--- src/rtl/uart_tx_serializer_pkg.sv ---
// ============================================================================
// Module  : uart_tx_serializer_pkg
// Purpose : Shared definitions for the UART TX serializer. This package holds
//           the default IO window address bits, the status word bit
//           positions and the transmit FSM state encoding.
// Ports   : none (package)
// Config  : the IO_MEM_MAP_BIT and UART_MEM_MAP_BIT macros may be predefined
//           to relocate the IO window. Otherwise the defaults below apply.
// Revision: 1.0 - initial release
// ============================================================================
`default_nettype none

`ifndef IO_MEM_MAP_BIT
`define IO_MEM_MAP_BIT 22
`endif
`ifndef UART_MEM_MAP_BIT
`define UART_MEM_MAP_BIT 3
`endif

package uart_tx_serializer_pkg;

    // Bit positions inside the status word returned on reads of the window
    localparam int UART_ST_BUSY_BIT  = 0;
    localparam int UART_ST_FULL_BIT  = 1;
    localparam int UART_ST_EMPTY_BIT = 2;
    localparam int UART_ST_OVF_BIT   = 3;
    localparam int UART_ST_CNT_LSB   = 8;
    localparam int UART_ST_CNT_W     = 4;

    typedef enum logic [1:0] {
        UART_TX_IDLE  = 2'd0,
        UART_TX_START = 2'd1,
        UART_TX_DATA  = 2'd2,
        UART_TX_STOP  = 2'd3
    } uart_tx_state_e;

endpackage

`default_nettype wire

--- src/rtl/uart_tx_serializer_if.sv ---
// ============================================================================
// Module  : uart_tx_serializer_if
// Purpose : CPU memory bus slice seen by the UART TX serializer.
// Ports   : mem_addr  - byte address
//           mem_rstrb - read strobe
//           mem_rdata - registered status word
//           mem_wmask - byte write mask
//           mem_wdata - write data
//           master    - CPU side; slave - serializer side
// Revision: 1.0 - initial release
// ============================================================================
`default_nettype none

interface uart_tx_serializer_if;
    logic [31:0] mem_addr;
    logic        mem_rstrb;
    logic [31:0] mem_rdata;
    logic [3:0]  mem_wmask;
    logic [31:0] mem_wdata;

    modport master (output mem_addr, mem_rstrb, mem_wmask, mem_wdata, input mem_rdata);
    modport slave  (input mem_addr, mem_rstrb, mem_wmask, mem_wdata, output mem_rdata);
endinterface

`default_nettype wire

--- src/rtl/uart_tx_fifo.sv ---
// ============================================================================
// Module  : uart_tx_fifo
// Purpose : Byte buffer for the UART transmitter.
//           - DEPTH > 1: circular buffer with wrap-bit pointers.
//           - DEPTH == 1: single holding register.
//           The caller only pushes when the buffer is not full or a pop
//           happens in the same cycle. Data is read combinationally at the
//           read pointer.
// Ports   : clk, rst (sync active-high)
//           push_i / wdata_i   - write one entry
//           pop_i  / rdata_o   - consume the head entry
//           full_o, empty_o    - pointer-derived flags
//           count_o            - occupancy
// Revision: 1.0 - initial release
// ============================================================================
`default_nettype none

module uart_tx_fifo #(
    parameter int WIDTH = 8,
    parameter int DEPTH = 8,
    parameter int CNT_W = 4
) (
    input  wire logic             clk,
    input  wire logic             rst,
    input  wire logic             push_i,
    input  wire logic [WIDTH-1:0] wdata_i,
    input  wire logic             pop_i,
    output logic      [WIDTH-1:0] rdata_o,
    output logic                  full_o,
    output logic                  empty_o,
    output logic      [CNT_W-1:0] count_o
);

    generate
        if (DEPTH > 1) begin : g_fifo
            localparam int AW = $clog2(DEPTH);

            logic [WIDTH-1:0] mem_q [DEPTH];
            logic [AW:0]      wr_ptr_q, wr_ptr_d;
            logic [AW:0]      rd_ptr_q, rd_ptr_d;

            always_comb begin
                wr_ptr_d = wr_ptr_q;
                rd_ptr_d = rd_ptr_q;
                if (push_i) wr_ptr_d = wr_ptr_q + 1'b1;
                if (pop_i)  rd_ptr_d = rd_ptr_q + 1'b1;
            end

            always_ff @(posedge clk) begin
                if (rst) begin
                    wr_ptr_q <= '0;
                    rd_ptr_q <= '0;
                end else begin
                    wr_ptr_q <= wr_ptr_d;
                    rd_ptr_q <= rd_ptr_d;
                end
            end

            // Storage needs no reset because the pointers define validity
            always_ff @(posedge clk) begin
                if (push_i) mem_q[wr_ptr_q[AW-1:0]] <= wdata_i;
            end

            // Equal indices mean full or empty. The wrap bit tells them apart.
            assign rdata_o = mem_q[rd_ptr_q[AW-1:0]];
            assign empty_o = (wr_ptr_q == rd_ptr_q);
            assign full_o  = (wr_ptr_q[AW] != rd_ptr_q[AW]) &&
                             (wr_ptr_q[AW-1:0] == rd_ptr_q[AW-1:0]);
            assign count_o = CNT_W'(wr_ptr_q - rd_ptr_q);
        end else begin : g_hold
            logic [WIDTH-1:0] data_q, data_d;
            logic             valid_q, valid_d;

            always_comb begin
                data_d  = data_q;
                valid_d = valid_q;
                if (pop_i)  valid_d = 1'b0;
                // A push in the same cycle as a pop refills the slot
                if (push_i) begin
                    data_d  = wdata_i;
                    valid_d = 1'b1;
                end
            end

            always_ff @(posedge clk) begin
                if (rst) begin
                    data_q  <= '0;
                    valid_q <= 1'b0;
                end else begin
                    data_q  <= data_d;
                    valid_q <= valid_d;
                end
            end

            assign rdata_o = data_q;
            assign empty_o = ~valid_q;
            assign full_o  = valid_q;
            assign count_o = CNT_W'(valid_q);
        end
    endgenerate

endmodule

`default_nettype wire

--- src/rtl/uart_tx_serializer.sv ---
// ============================================================================
// Module  : uart_tx_serializer
// Purpose : Accepts CPU byte writes to the UART IO window and buffers them.
//           It sends each byte on tx_o as an 8N1 frame and returns a status
//           word on reads of the same window.
// Ports   : clk, rst       - clock, synchronous active-high reset
//           mem (slave)    - addr/rstrb/rdata/wmask/wdata bus slice
//           tx_o           - serial line, idles high, driven from a flop
// Config  : UART_TX_FIFO_EN defined  -> FIFO of FIFO_DEPTH entries
//           UART_TX_FIFO_EN undefined -> single holding register
// Status  : [0] busy [1] full [2] empty [3] overflow [11:8] occupancy
// Revision: 1.0 - initial release
// ============================================================================
`default_nettype none

module uart_tx_serializer
    import uart_tx_serializer_pkg::*;
#(
    parameter int IO_MEM_MAP_BIT   = `IO_MEM_MAP_BIT,
    parameter int UART_MEM_MAP_BIT = `UART_MEM_MAP_BIT,
    parameter int CLKS_PER_BIT     = 868,
    parameter int FIFO_DEPTH       = 8
) (
    input  wire logic            clk,
    input  wire logic            rst,
    uart_tx_serializer_if.slave  mem,
    output logic                 tx_o
);

`ifdef UART_TX_FIFO_EN
    localparam int C_BUF_DEPTH = FIFO_DEPTH;
`else
    // FIFO_DEPTH has no effect in the single-register build
    localparam int C_BUF_DEPTH = (FIFO_DEPTH > 0) ? 1 : 1;
`endif
    localparam int C_CNT_W = $clog2(CLKS_PER_BIT);

    // ---------------- decode ----------------
    logic w_sel, w_rd, w_push_req, w_push, w_pop;
    logic w_full, w_empty;
    logic [7:0] w_head;
    logic [UART_ST_CNT_W-1:0] w_count;
    logic w_unused_bits;

    assign w_sel      = mem.mem_addr[IO_MEM_MAP_BIT] & mem.mem_addr[UART_MEM_MAP_BIT];
    assign w_rd       = w_sel & mem.mem_rstrb;
    assign w_push_req = w_sel & mem.mem_wmask[0];
    // A full buffer still takes a byte when the FSM pops in the same cycle
    assign w_push     = w_push_req & (~w_full | w_pop);
    assign w_unused_bits = ^{mem.mem_addr, mem.mem_wmask[3:1], mem.mem_wdata[31:8]};

    uart_tx_fifo #(
        .WIDTH (8),
        .DEPTH (C_BUF_DEPTH),
        .CNT_W (UART_ST_CNT_W)
    ) u_fifo (
        .clk     (clk),
        .rst     (rst),
        .push_i  (w_push),
        .wdata_i (mem.mem_wdata[7:0]),
        .pop_i   (w_pop),
        .rdata_o (w_head),
        .full_o  (w_full),
        .empty_o (w_empty),
        .count_o (w_count)
    );

    // ---------------- state ----------------
    uart_tx_state_e       state_q, state_d;
    logic [C_CNT_W-1:0]   cnt_q, cnt_d;
    logic [2:0]           idx_q, idx_d;
    logic [7:0]           shift_q, shift_d;
    logic                 tx_q, tx_d;
    logic                 ovf_q, ovf_d;
    logic [31:0]          rdata_q, rdata_d;
    logic [31:0]          w_status;
    logic                 w_bit_end;

    assign w_bit_end = (cnt_q == C_CNT_W'(CLKS_PER_BIT - 1));

    // tx_d holds the line level for the next cycle. tx_o is a flop and
    // therefore free of glitches.
    always_comb begin
        state_d = state_q;
        cnt_d   = cnt_q + 1'b1;
        idx_d   = idx_q;
        shift_d = shift_q;
        tx_d    = tx_q;
        w_pop   = 1'b0;
        case (state_q)
            UART_TX_IDLE: begin
                cnt_d = '0;
                tx_d  = 1'b1;
                if (!w_empty) begin
                    w_pop   = 1'b1;
                    shift_d = w_head;
                    state_d = UART_TX_START;
                    tx_d    = 1'b0;
                end
            end
            UART_TX_START: begin
                if (w_bit_end) begin
                    cnt_d   = '0;
                    idx_d   = '0;
                    state_d = UART_TX_DATA;
                    tx_d    = shift_q[0];
                end
            end
            UART_TX_DATA: begin
                if (w_bit_end) begin
                    cnt_d   = '0;
                    shift_d = {1'b0, shift_q[7:1]};
                    if (idx_q == 3'd7) begin
                        state_d = UART_TX_STOP;
                        tx_d    = 1'b1;
                    end else begin
                        idx_d = idx_q + 3'd1;
                        tx_d  = shift_q[1];
                    end
                end
            end
            UART_TX_STOP: begin
                if (w_bit_end) begin
                    cnt_d = '0;
                    if (!w_empty) begin
                        // Chain straight into the next frame, with no idle gap
                        w_pop   = 1'b1;
                        shift_d = w_head;
                        state_d = UART_TX_START;
                        tx_d    = 1'b0;
                    end else begin
                        state_d = UART_TX_IDLE;
                        tx_d    = 1'b1;
                    end
                end
            end
            default: begin
                state_d = UART_TX_IDLE;
                tx_d    = 1'b1;
            end
        endcase
    end

    // ---------------- status / overflow ----------------
    always_comb begin
        w_status = '0;
        w_status[UART_ST_BUSY_BIT]  = (state_q != UART_TX_IDLE);
        w_status[UART_ST_FULL_BIT]  = w_full;
        w_status[UART_ST_EMPTY_BIT] = w_empty;
        w_status[UART_ST_OVF_BIT]   = ovf_q;
        w_status[UART_ST_CNT_LSB +: UART_ST_CNT_W] = w_count;

        rdata_d = rdata_q;
        if (w_rd) rdata_d = w_status;

        // If a drop happens in the same cycle as a read, the drop wins.
        // This keeps the new overflow visible to the next read.
        ovf_d = ovf_q;
        if (w_rd) ovf_d = 1'b0;
        if (w_push_req && !w_push) ovf_d = 1'b1;
    end

    always_ff @(posedge clk) begin
        if (rst) begin
            state_q <= UART_TX_IDLE;
            cnt_q   <= '0;
            idx_q   <= '0;
            shift_q <= '0;
            tx_q    <= 1'b1;
            ovf_q   <= 1'b0;
            rdata_q <= '0;
        end else begin
            state_q <= state_d;
            cnt_q   <= cnt_d;
            idx_q   <= idx_d;
            shift_q <= shift_d;
            tx_q    <= tx_d;
            ovf_q   <= ovf_d;
            rdata_q <= rdata_d;
        end
    end

    assign tx_o          = tx_q;
    assign mem.mem_rdata = rdata_q;

endmodule

`default_nettype wire

--- src/flat_wrapper.sv ---
// flat-port wrapper written by rule: the top's interface ports become plain ports
module uart_tx_serializer_flat import uart_tx_serializer_pkg::*;
#(
    parameter int IO_MEM_MAP_BIT   = `IO_MEM_MAP_BIT,
    parameter int UART_MEM_MAP_BIT = `UART_MEM_MAP_BIT,
    parameter int CLKS_PER_BIT     = 868,
    parameter int FIFO_DEPTH       = 8
)
  (clk, rst, tx_o, mem_mem_addr, mem_mem_rstrb, mem_mem_wmask, mem_mem_wdata, mem_mem_rdata);
  uart_tx_serializer_if mem_i ();
  input  wire logic clk;
  input  wire logic rst;
  output logic tx_o;
  input wire logic [$bits(mem_i.mem_addr)-1:0] mem_mem_addr;
  input wire logic [$bits(mem_i.mem_rstrb)-1:0] mem_mem_rstrb;
  input wire logic [$bits(mem_i.mem_wmask)-1:0] mem_mem_wmask;
  input wire logic [$bits(mem_i.mem_wdata)-1:0] mem_mem_wdata;
  output wire logic [$bits(mem_i.mem_rdata)-1:0] mem_mem_rdata;
  assign mem_i.mem_addr = mem_mem_addr;
  assign mem_i.mem_rstrb = mem_mem_rstrb;
  assign mem_i.mem_wmask = mem_mem_wmask;
  assign mem_i.mem_wdata = mem_mem_wdata;
  assign mem_mem_rdata = mem_i.mem_rdata;
  uart_tx_serializer #(.IO_MEM_MAP_BIT(IO_MEM_MAP_BIT), .UART_MEM_MAP_BIT(UART_MEM_MAP_BIT), .CLKS_PER_BIT(CLKS_PER_BIT), .FIFO_DEPTH(FIFO_DEPTH)) u_core (.clk(clk), .rst(rst), .mem(mem_i), .tx_o(tx_o));
endmodule
--- config.mk ---
export PLATFORM = ihp-sg13g2
export DESIGN_NAME = uart_tx_serializer_flat
export DESIGN_NICKNAME = d
export VERILOG_FILES = /design/src/rtl/uart_tx_serializer_pkg.sv /design/src/rtl/uart_tx_serializer_if.sv /design/src/rtl/uart_tx_fifo.sv /design/src/rtl/uart_tx_serializer.sv /design/src/flat_wrapper.sv
export SDC_FILE = /design/constraint.sdc
export NUM_CORES = 1
export LEC_CHECK = 0
export BUFFER_PORTS_ARGS = -buffer_cell sg13g2_buf_2
export CAP_MARGIN = 20
export CELL_PAD_IN_SITES_DETAIL_PLACEMENT = 2
export CELL_PAD_IN_SITES_GLOBAL_PLACEMENT = 2
export CORE_MARGIN = 20
export CORE_UTILIZATION = 30
export CTS_BUF_LIST = sg13g2_buf_4 sg13g2_buf_8
export CTS_CLUSTER_SIZE = 4
export DETAILED_ROUTE_END_ITERATION = 10
export PLACE_DENSITY_LB_ADDON = 0.1
export SLEW_MARGIN = 0
export SYNTH_ARGS = -nofsm -noshare
export SYNTH_HDL_FRONTEND = slang
export SYNTH_SLANG_ARGS = --single-unit
export TNS_END_PERCENT = 100
--- constraint.sdc ---
create_clock -name clk -period 1.33 [get_ports clk]
set_input_delay 0.266 -clock clk [delete_from_list [all_inputs] [get_ports clk]]
set_output_delay 0.266 -clock clk [all_outputs]
set_load 0.01 [all_outputs]
==> flow_metrics.tcl, run 1 <==
set metrics [dict create \
    grt_pass1_vias 2136 \
    netlist_area_um2 3970 \
    cts_hold_buf 0 \
    ys_seq_elements 38 \
    vias_per_cell 5.315 \
    syn_area_per_cell_um2 14.54 \
    hold_path_class "input pin to flip-flop" \
    ir_drop_mv 3.936 \
    ctsLongestPathBuffers 2 \
    ff2ff_setup_slack_ns 0.05 \
    worstPathRequired_ns 1.41 \
    grt_max_degree 9 \
    worstPathCellList "nand4_1, nor4_2, buf_1, mux2_1, a22oi_1, buf_4, a221oi_1" \
    multi_input_area_um2 1678 \
    synth_top_area_share_pct 46.90 \
    htreeDepth 3 \
    r2r_start "u_core.cnt_q[1]" \
    tap_cells 0 \
    yosysWarningCount 1 \
    dieHeight_um 155.0 \
    fin_crit_sh_pct 96.31 \
    tns_ns 0 \
    hold_end "u_core.mem.mem_rdata[1]" \
    fmax_mhz 780.7 \
    antenna_found_initial 0 \
    grt-ovfl-total 0 \
    hold_viol_final 0 \
    via_count 1908 \
    reg2reg_depth 7 \
    drt-initial-drc-count 72 \
    cp-start-kind "flip-flop" \
    hold_start "mem_mem_rstrb" \
    track_usage_pct 5.261 \
    rsz0062_at_grt "yes" \
    synthFlopType "dfrbpq_1" \
    r2r_end "u_core.shift_q[3]" \
    synth_most_common_cell "buf_1" \
    nNetsFinal 430 \
    finalPower_uw 2228 \
    ys_seq_area_share_pct 46.90 \
    ys_top_cells_by_area "dfrbpq_1 47%, buf_1 7.5%, nor2_1 6.0%" \
    final_core_util_pct 37.60 \
    critical_path_class "flip-flop to flip-flop" \
    clk_pin_slew_ns 0.04 \
    synth_cell_types 27 \
    ff_latch_area_um2 1863 \
    critPathMaxFanout 7 \
    rows 29 \
    critPathMaxStageDelay_ns 0.22 \
    arrival_ns 1.36 \
    whs_path_depth 3 \
    yosysTopAreaCell "dfrbpq_1" \
    numCtsBuffers 9 \
    syn2layout_area_growth_pct 19.10 \
    cts_tree "built" \
    yosys-top-cells-count "41 x buf_1, 38 x dfrbpq_1, 33 x nor2_1" \
    wl_per_cell_um 24.87 \
    fp.dieArea_um2 24040 \
    layout.cells.non_filler 359 \
    drive_gt1_share_pct 10.31 \
    clkSinkCount 38 \
    p_leak_uw 0.4856 \
    place.gp.congestion 0.5213 \
    coreArea_um2 12580 \
    syn_inst 273 \
    antennaDiodeCount 0 \
    place_ws_ns 0.02516 \
    initial_core_util_pct 31.57 \
    clock_skew_ns 0.005661 \
    tightest_slew_ns 0.2125 \
    slew_violations 0 \
    drv_fanout 0 \
    layout_setup_ws_ns 0.04911 \
    dp_hpwl_mm 6.934 \
    port_buffers 19 \
    fillers 916 \
    status "finished, final reports clean" \
    grt_pass1_wl_mm 13.97 \
    dp.cells 344 \
    finalSetupViolations 0 \
    ios 104 \
    slew_headroom_pct 91.53 \
    drc 0 \
    end_kind "flip-flop" \
    drt_pre_antenna_iters 4 \
    drv_cap 0 \
    antenna_left 0 \
    post-route-min-period_ns 1.281 \
    power_density_nw_per_um2 471.2 \
    crit_path_top_delay_cell "nor4_2" \
    die_w_um 155.0 \
    clk_latency_ns 0.23 \
    ctsRootBufferMaster "buf_4" \
    drt-total-wl_mm 8.929 \
]
[layout make-up]
type | instances | share of cell area [%]
Clock buffer | 9 | 2.763
Clock inverter | 2 | 0.2302
Inverter | 21 | 2.417
Multi-Input combinational cell | 170 | 35.49
Sequential cell | 38 | 39.41
Tie cell | 65 | 9.977
Timing Repair Buffer | 54 | 9.708
[logic make-up (layout without fill, tap and decap cells)]
kind of cell / count (synthesis) / count (layout) / share of synthesized area [%]
buffers and inverters: 63 / 86 / 10.60
muxes: 3 / 3 / 1.371
other: 2 / 65 / 0.3657
AOI/OAI and AO/OA: 47 / 47 / 12.74
DFF: 38 / 38 / 46.90
xor gates and xnor gates: 10 / 10 / 3.657
and+or+nand+nor: 110 / 110 / 24.36
[where the power goes]
| part | switching, uW | total, uW | internal [uW] |
|---|---|---|---|
| logic | 87.4 | 129 | 42.0 |
| clock network | 272 | 525 | 252 |
| registers | 7.57 | 1570 | 1570 |
[metrics by stage]
| step | area (um2) | hold WS (ns) |
|---|---|---|
| final | 4728 | 0.2518 |
| after global routing | 4728 | 0.2536 |
| after CTS | 4683 | 0.2476 |
| after detailed placement | 4541 | 0.2967 |
| after global placement | 4541 | 0.2872 |
| after floorplan | 4427 | 0.2768 |
[per-layer routing]
| layer | GRT usage (%) | up-vias | routed length, um |
|---|---|---|---|
| Metal1 | - | 1041 | - |
| Metal2 | 13.49 | 855 | 5013 |
| Metal3 | 8.184 | 12 | 3887 |
| Metal4 | 0.01927 | 0 | 27 |
| Metal5 | 0 | - | 0 |
[worst max-delay path by stage]
stage	to	from	slack [ns]
5_1_grt	u_core.shift_q[4]	u_core.cnt_q[5]	-0.04
3_5_place_dp	u_core.idx_q[1]	u_core.cnt_q[6]	0.03
3_3_place_gp	u_core.idx_q[1]	u_core.cnt_q[6]	0.04
6_report	u_core.shift_q[3]	u_core.cnt_q[1]	0.05
2_1_floorplan	u_core.shift_q[0]	u_core.cnt_q[5]	0.18
4_1_cts	u_core.idx_q[1]	u_core.cnt_q[6]	0.003
[timing repair]
item                                    in CTS  in global routing
gates resized for setup                      0                  4
setup buffers                                0                  4
endpoints found under the setup margin       0                 20
[sequential cells by signal, indices dropped and copies added (netlist names)]
| name | count |
|---|---|
| u_core.state_q | 2 |
| u_core.shift_q | 8 |
| u_core.u_fifo.full_o | 1 |
| u_core.u_fifo.rdata_o | 8 |
| u_core.tx_o | 1 |
| u_core.ovf_q | 1 |
| u_core.cnt_q | 10 |
| u_core.mem.mem_rdata | 4 |
| u_core.idx_q | 3 |
[cell usage in the layout (no fill, tap or decap), types with 2 or more instances in the layout]
cell type,instances
a22oi_1,8
dfrbpq_1,37
nor2_1,32
tiehi,38
and3_1,2
mux2_1,3
xor2_1,4
buf_1,31
nor2b_1,12
a221oi_1,12
inv_1,23
buf_2,20
o21ai_1,10
nand2_1,10
nand3_1,26
buf_4,11
or2_1,3
and2_1,6
xnor2_1,6
a21oi_1,17
tielo,27
nand4_1,10
nor3_1,2
[worst max-delay path: cells and delay by family (launching register included)]
| family | cells | cell delay [ns] |
|---|---|---|
| simple gates | 2 | 0.40 |
| buf+inv | 2 | 0.23 |
| mux | 1 | 0.09 |
| compound gates | 2 | 0.21 |
| flops | 1 | 0.20 |
Note: power is estimated with default switching activity, not from simulation.
==> run 2: changes to the inputs <==
Settings changed: CELL_PAD_IN_SITES_DETAIL_PLACEMENT 2 to not set, CELL_PAD_IN_SITES_GLOBAL_PLACEMENT 2 to not set, CORE_ASPECT_RATIO set to 1.5, CORE_UTILIZATION 30 to 43, PLACE_DENSITY set to 0.72, PLACE_DENSITY_LB_ADDON 0.1 to not set.
==> flow_metrics.tcl, run 2 (same netlist as run 1, synthesis figures left out) <==
set metrics [dict create \
    slew_headroom_pct 88.54 \
    p_sw_share_pct 15.76 \
    crit_path_top_delay_cell "dfrbpq_1" \
    port_buffers 19 \
    ir_drop_mv 2.422 \
    reg2reg_depth 7 \
    numCtsBuffers 9 \
    fmax_mhz 798.8 \
    fin_crit_sh_pct 94.13 \
    rsz0062_at_grt "yes" \
    critPathMaxFanout 3 \
    htreeDepth 3 \
    antennaDiodeCount 0 \
    critPathMaxStageDelay_ns 0.19 \
    worstPathRequired_ns 1.42 \
    fp.dieArea_um2 18680 \
    drt_pre_antenna_iters 4 \
    r2r_end "u_core.state_q[0]" \
    ctsLongestPathBuffers 2 \
    ff2ff_setup_slack_ns 0.08 \
    nNetsFinal 430 \
    worst_hold_slack_ns 0.2521 \
    tightest_slew_ns 0.2873 \
    layout_setup_ws_ns 0.07807 \
    initial_core_util_pct 44.74 \
    cts_tree "built" \
    drv_cap 0 \
    power_density_nw_per_um2 468.6 \
    vias_per_cell 5.292 \
    slew_violations 0 \
    fillers 524 \
    drive_gt1_share_pct 10.86 \
    grt_pass1_wl_mm 11.48 \
    hold_path_class "input pin to flip-flop" \
    startpoint "u_core.cnt_q[6]" \
    multi_input_area_um2 1673 \
    ios 104 \
    ctsRootBufferMaster "buf_4" \
    whs_path_depth 3 \
    hold_viol_final 0 \
    crit_top_cell "nand4_1" \
    coreArea_um2 8872 \
    grt_max_degree 9 \
    via_count 1900 \
    arrival_ns 1.34 \
    clock_skew_ns 0.006009 \
    post-route-min-period_ns 1.252 \
    grt_pass1_vias 1902 \
    dp_hpwl_mm 5.626 \
    drc 0 \
    drt-total-wl_mm 7.110 \
    p_leak_uw 0.2725 \
    wl_per_cell_um 19.81 \
    final_common_cell "tiehi" \
    p_sw_uw 348.5 \
    critical_path_class "flip-flop to flip-flop" \
    antenna_left 0 \
    grt-ovfl-total 0 \
    finalSetupViolations 0 \
    p_comb_share_pct 5.7 \
    rows 30 \
    track_usage_pct 5.630 \
    drt-initial-drc-count 84 \
    final_cell_mix "38 x tiehi, 36 x dfrbpq_1, 33 x nor2_1" \
    die_w_um 118.5 \
    cts_hold_buf 0 \
    clkSinkCount 38 \
    end_kind "flip-flop" \
    place.gp.congestion 0.5469 \
    cp-start-kind "flip-flop" \
    clk_latency_ns 0.23 \
    tap_cells 0 \
    clkPwrFrac_pct 23.1 \
    syn2layout_area_growth_pct 18.88 \
    ff_latch_area_um2 1865 \
    r2r_start "u_core.cnt_q[6]" \
    dieHeight_um 157.7 \
    internal_power_uw 1863 \
    crit_path_end "u_core.state_q[0]" \
    worstPathCellList "nand4_1, nor4_2, buf_1, and2_1, buf_2, nand4_1, a221oi_1" \
    drv_fanout 0 \
    largest_reg_flops 10 \
    pwr-share-seq_pct 71.2 \
    status "finished, final reports clean" \
    clk_pin_slew_ns 0.04 \
    antenna_found_initial 0 \
    place_ws_ns 0.03813 \
    regMostFlops "u_core.cnt_q" \
]
[run 2: cell types whose count changed in the layout (fill, tap and decap cells not counted)]
cell,change
and2_2,-1
nor2_1,+1
dfrbpq_2,+1
buf_4,-2
buf_1,-3
and2_1,+1
nor2_2,-1
buf_2,+5
dfrbpq_1,-1
[run 2: final cells by class]
type                    count  share of cell area (%)
tie cells                  65                   9.996
flip-flops and latches     38                   39.52
clock inverters             2                  0.2307
multi-input cells         170                   35.45
repair buffers             54                   9.612
clock buffers               9                   2.768
inverters                  21                   2.422
[run 2: how the worst min path moves through the flow]
stage	from	endpoint	slack, ns
global placement	u_core.ovf_q	u_core.ovf_q	0.29
finish	mem_mem_rstrb	u_core.mem.mem_rdata[1]	0.25
floorplan	u_core.shift_q[0]	u_core.shift_q[0]	0.28
detailed placement	u_core.ovf_q	u_core.ovf_q	0.29
global route	mem_mem_rstrb	u_core.mem.mem_rdata[1]	0.26
CTS	mem_mem_rstrb	u_core.mem.mem_rdata[1]	0.23
[run 2: power by group through the flow]
| stage | logic [uW] | registers (uW) | clock network, uW |
|---|---|---|---|
| after CTS | 121 | 1570 | 535 |
| after floorplan | 96.9 | 1590 | 0 |
| after global routing | 144 | 1570 | 581 |
| final | 127 | 1570 | 511 |
| after global placement | 119 | 1590 | 0 |
| after detailed placement | 121 | 1590 | 0 |
[run 2: timing repair]
item	CTS	global route
resized for setup	0	5
setup buffers	0	3
endpoints found under the setup margin	0	11
[run 2: metrics by stage]
step	TNS (ns)	util [%]	instance area, um2	std cells	total power (uW)
after floorplan	0	-	4427	336	1688
after global placement	0	51.25	4547	345	1710
after detailed placement	0	51.25	4547	345	1713
after CTS	0	52.84	4688	356	2228
after global routing	-0.1590	53.19	4719	359	2298
final	0	53.19	4719	359	2211
[run 2: worst max-delay path, delay by kind of cell (launching register included)]
kind / cells / cell delay (ns)
buffers and inverters: 2 / 0.20
AND/OR/NAND/NOR: 4 / 0.57
AO/OA/AOI/OAI: 1 / 0.15
flip-flops: 1 / 0.19
[run 2: routing by layer]
layer	share of wire, %	wire (um)	GRT usage [%]
Metal2	54	3874	15.03
Metal5	0.042	3	0
Metal3	41	2926	8.204
Metal4	4.3	305	0.2880
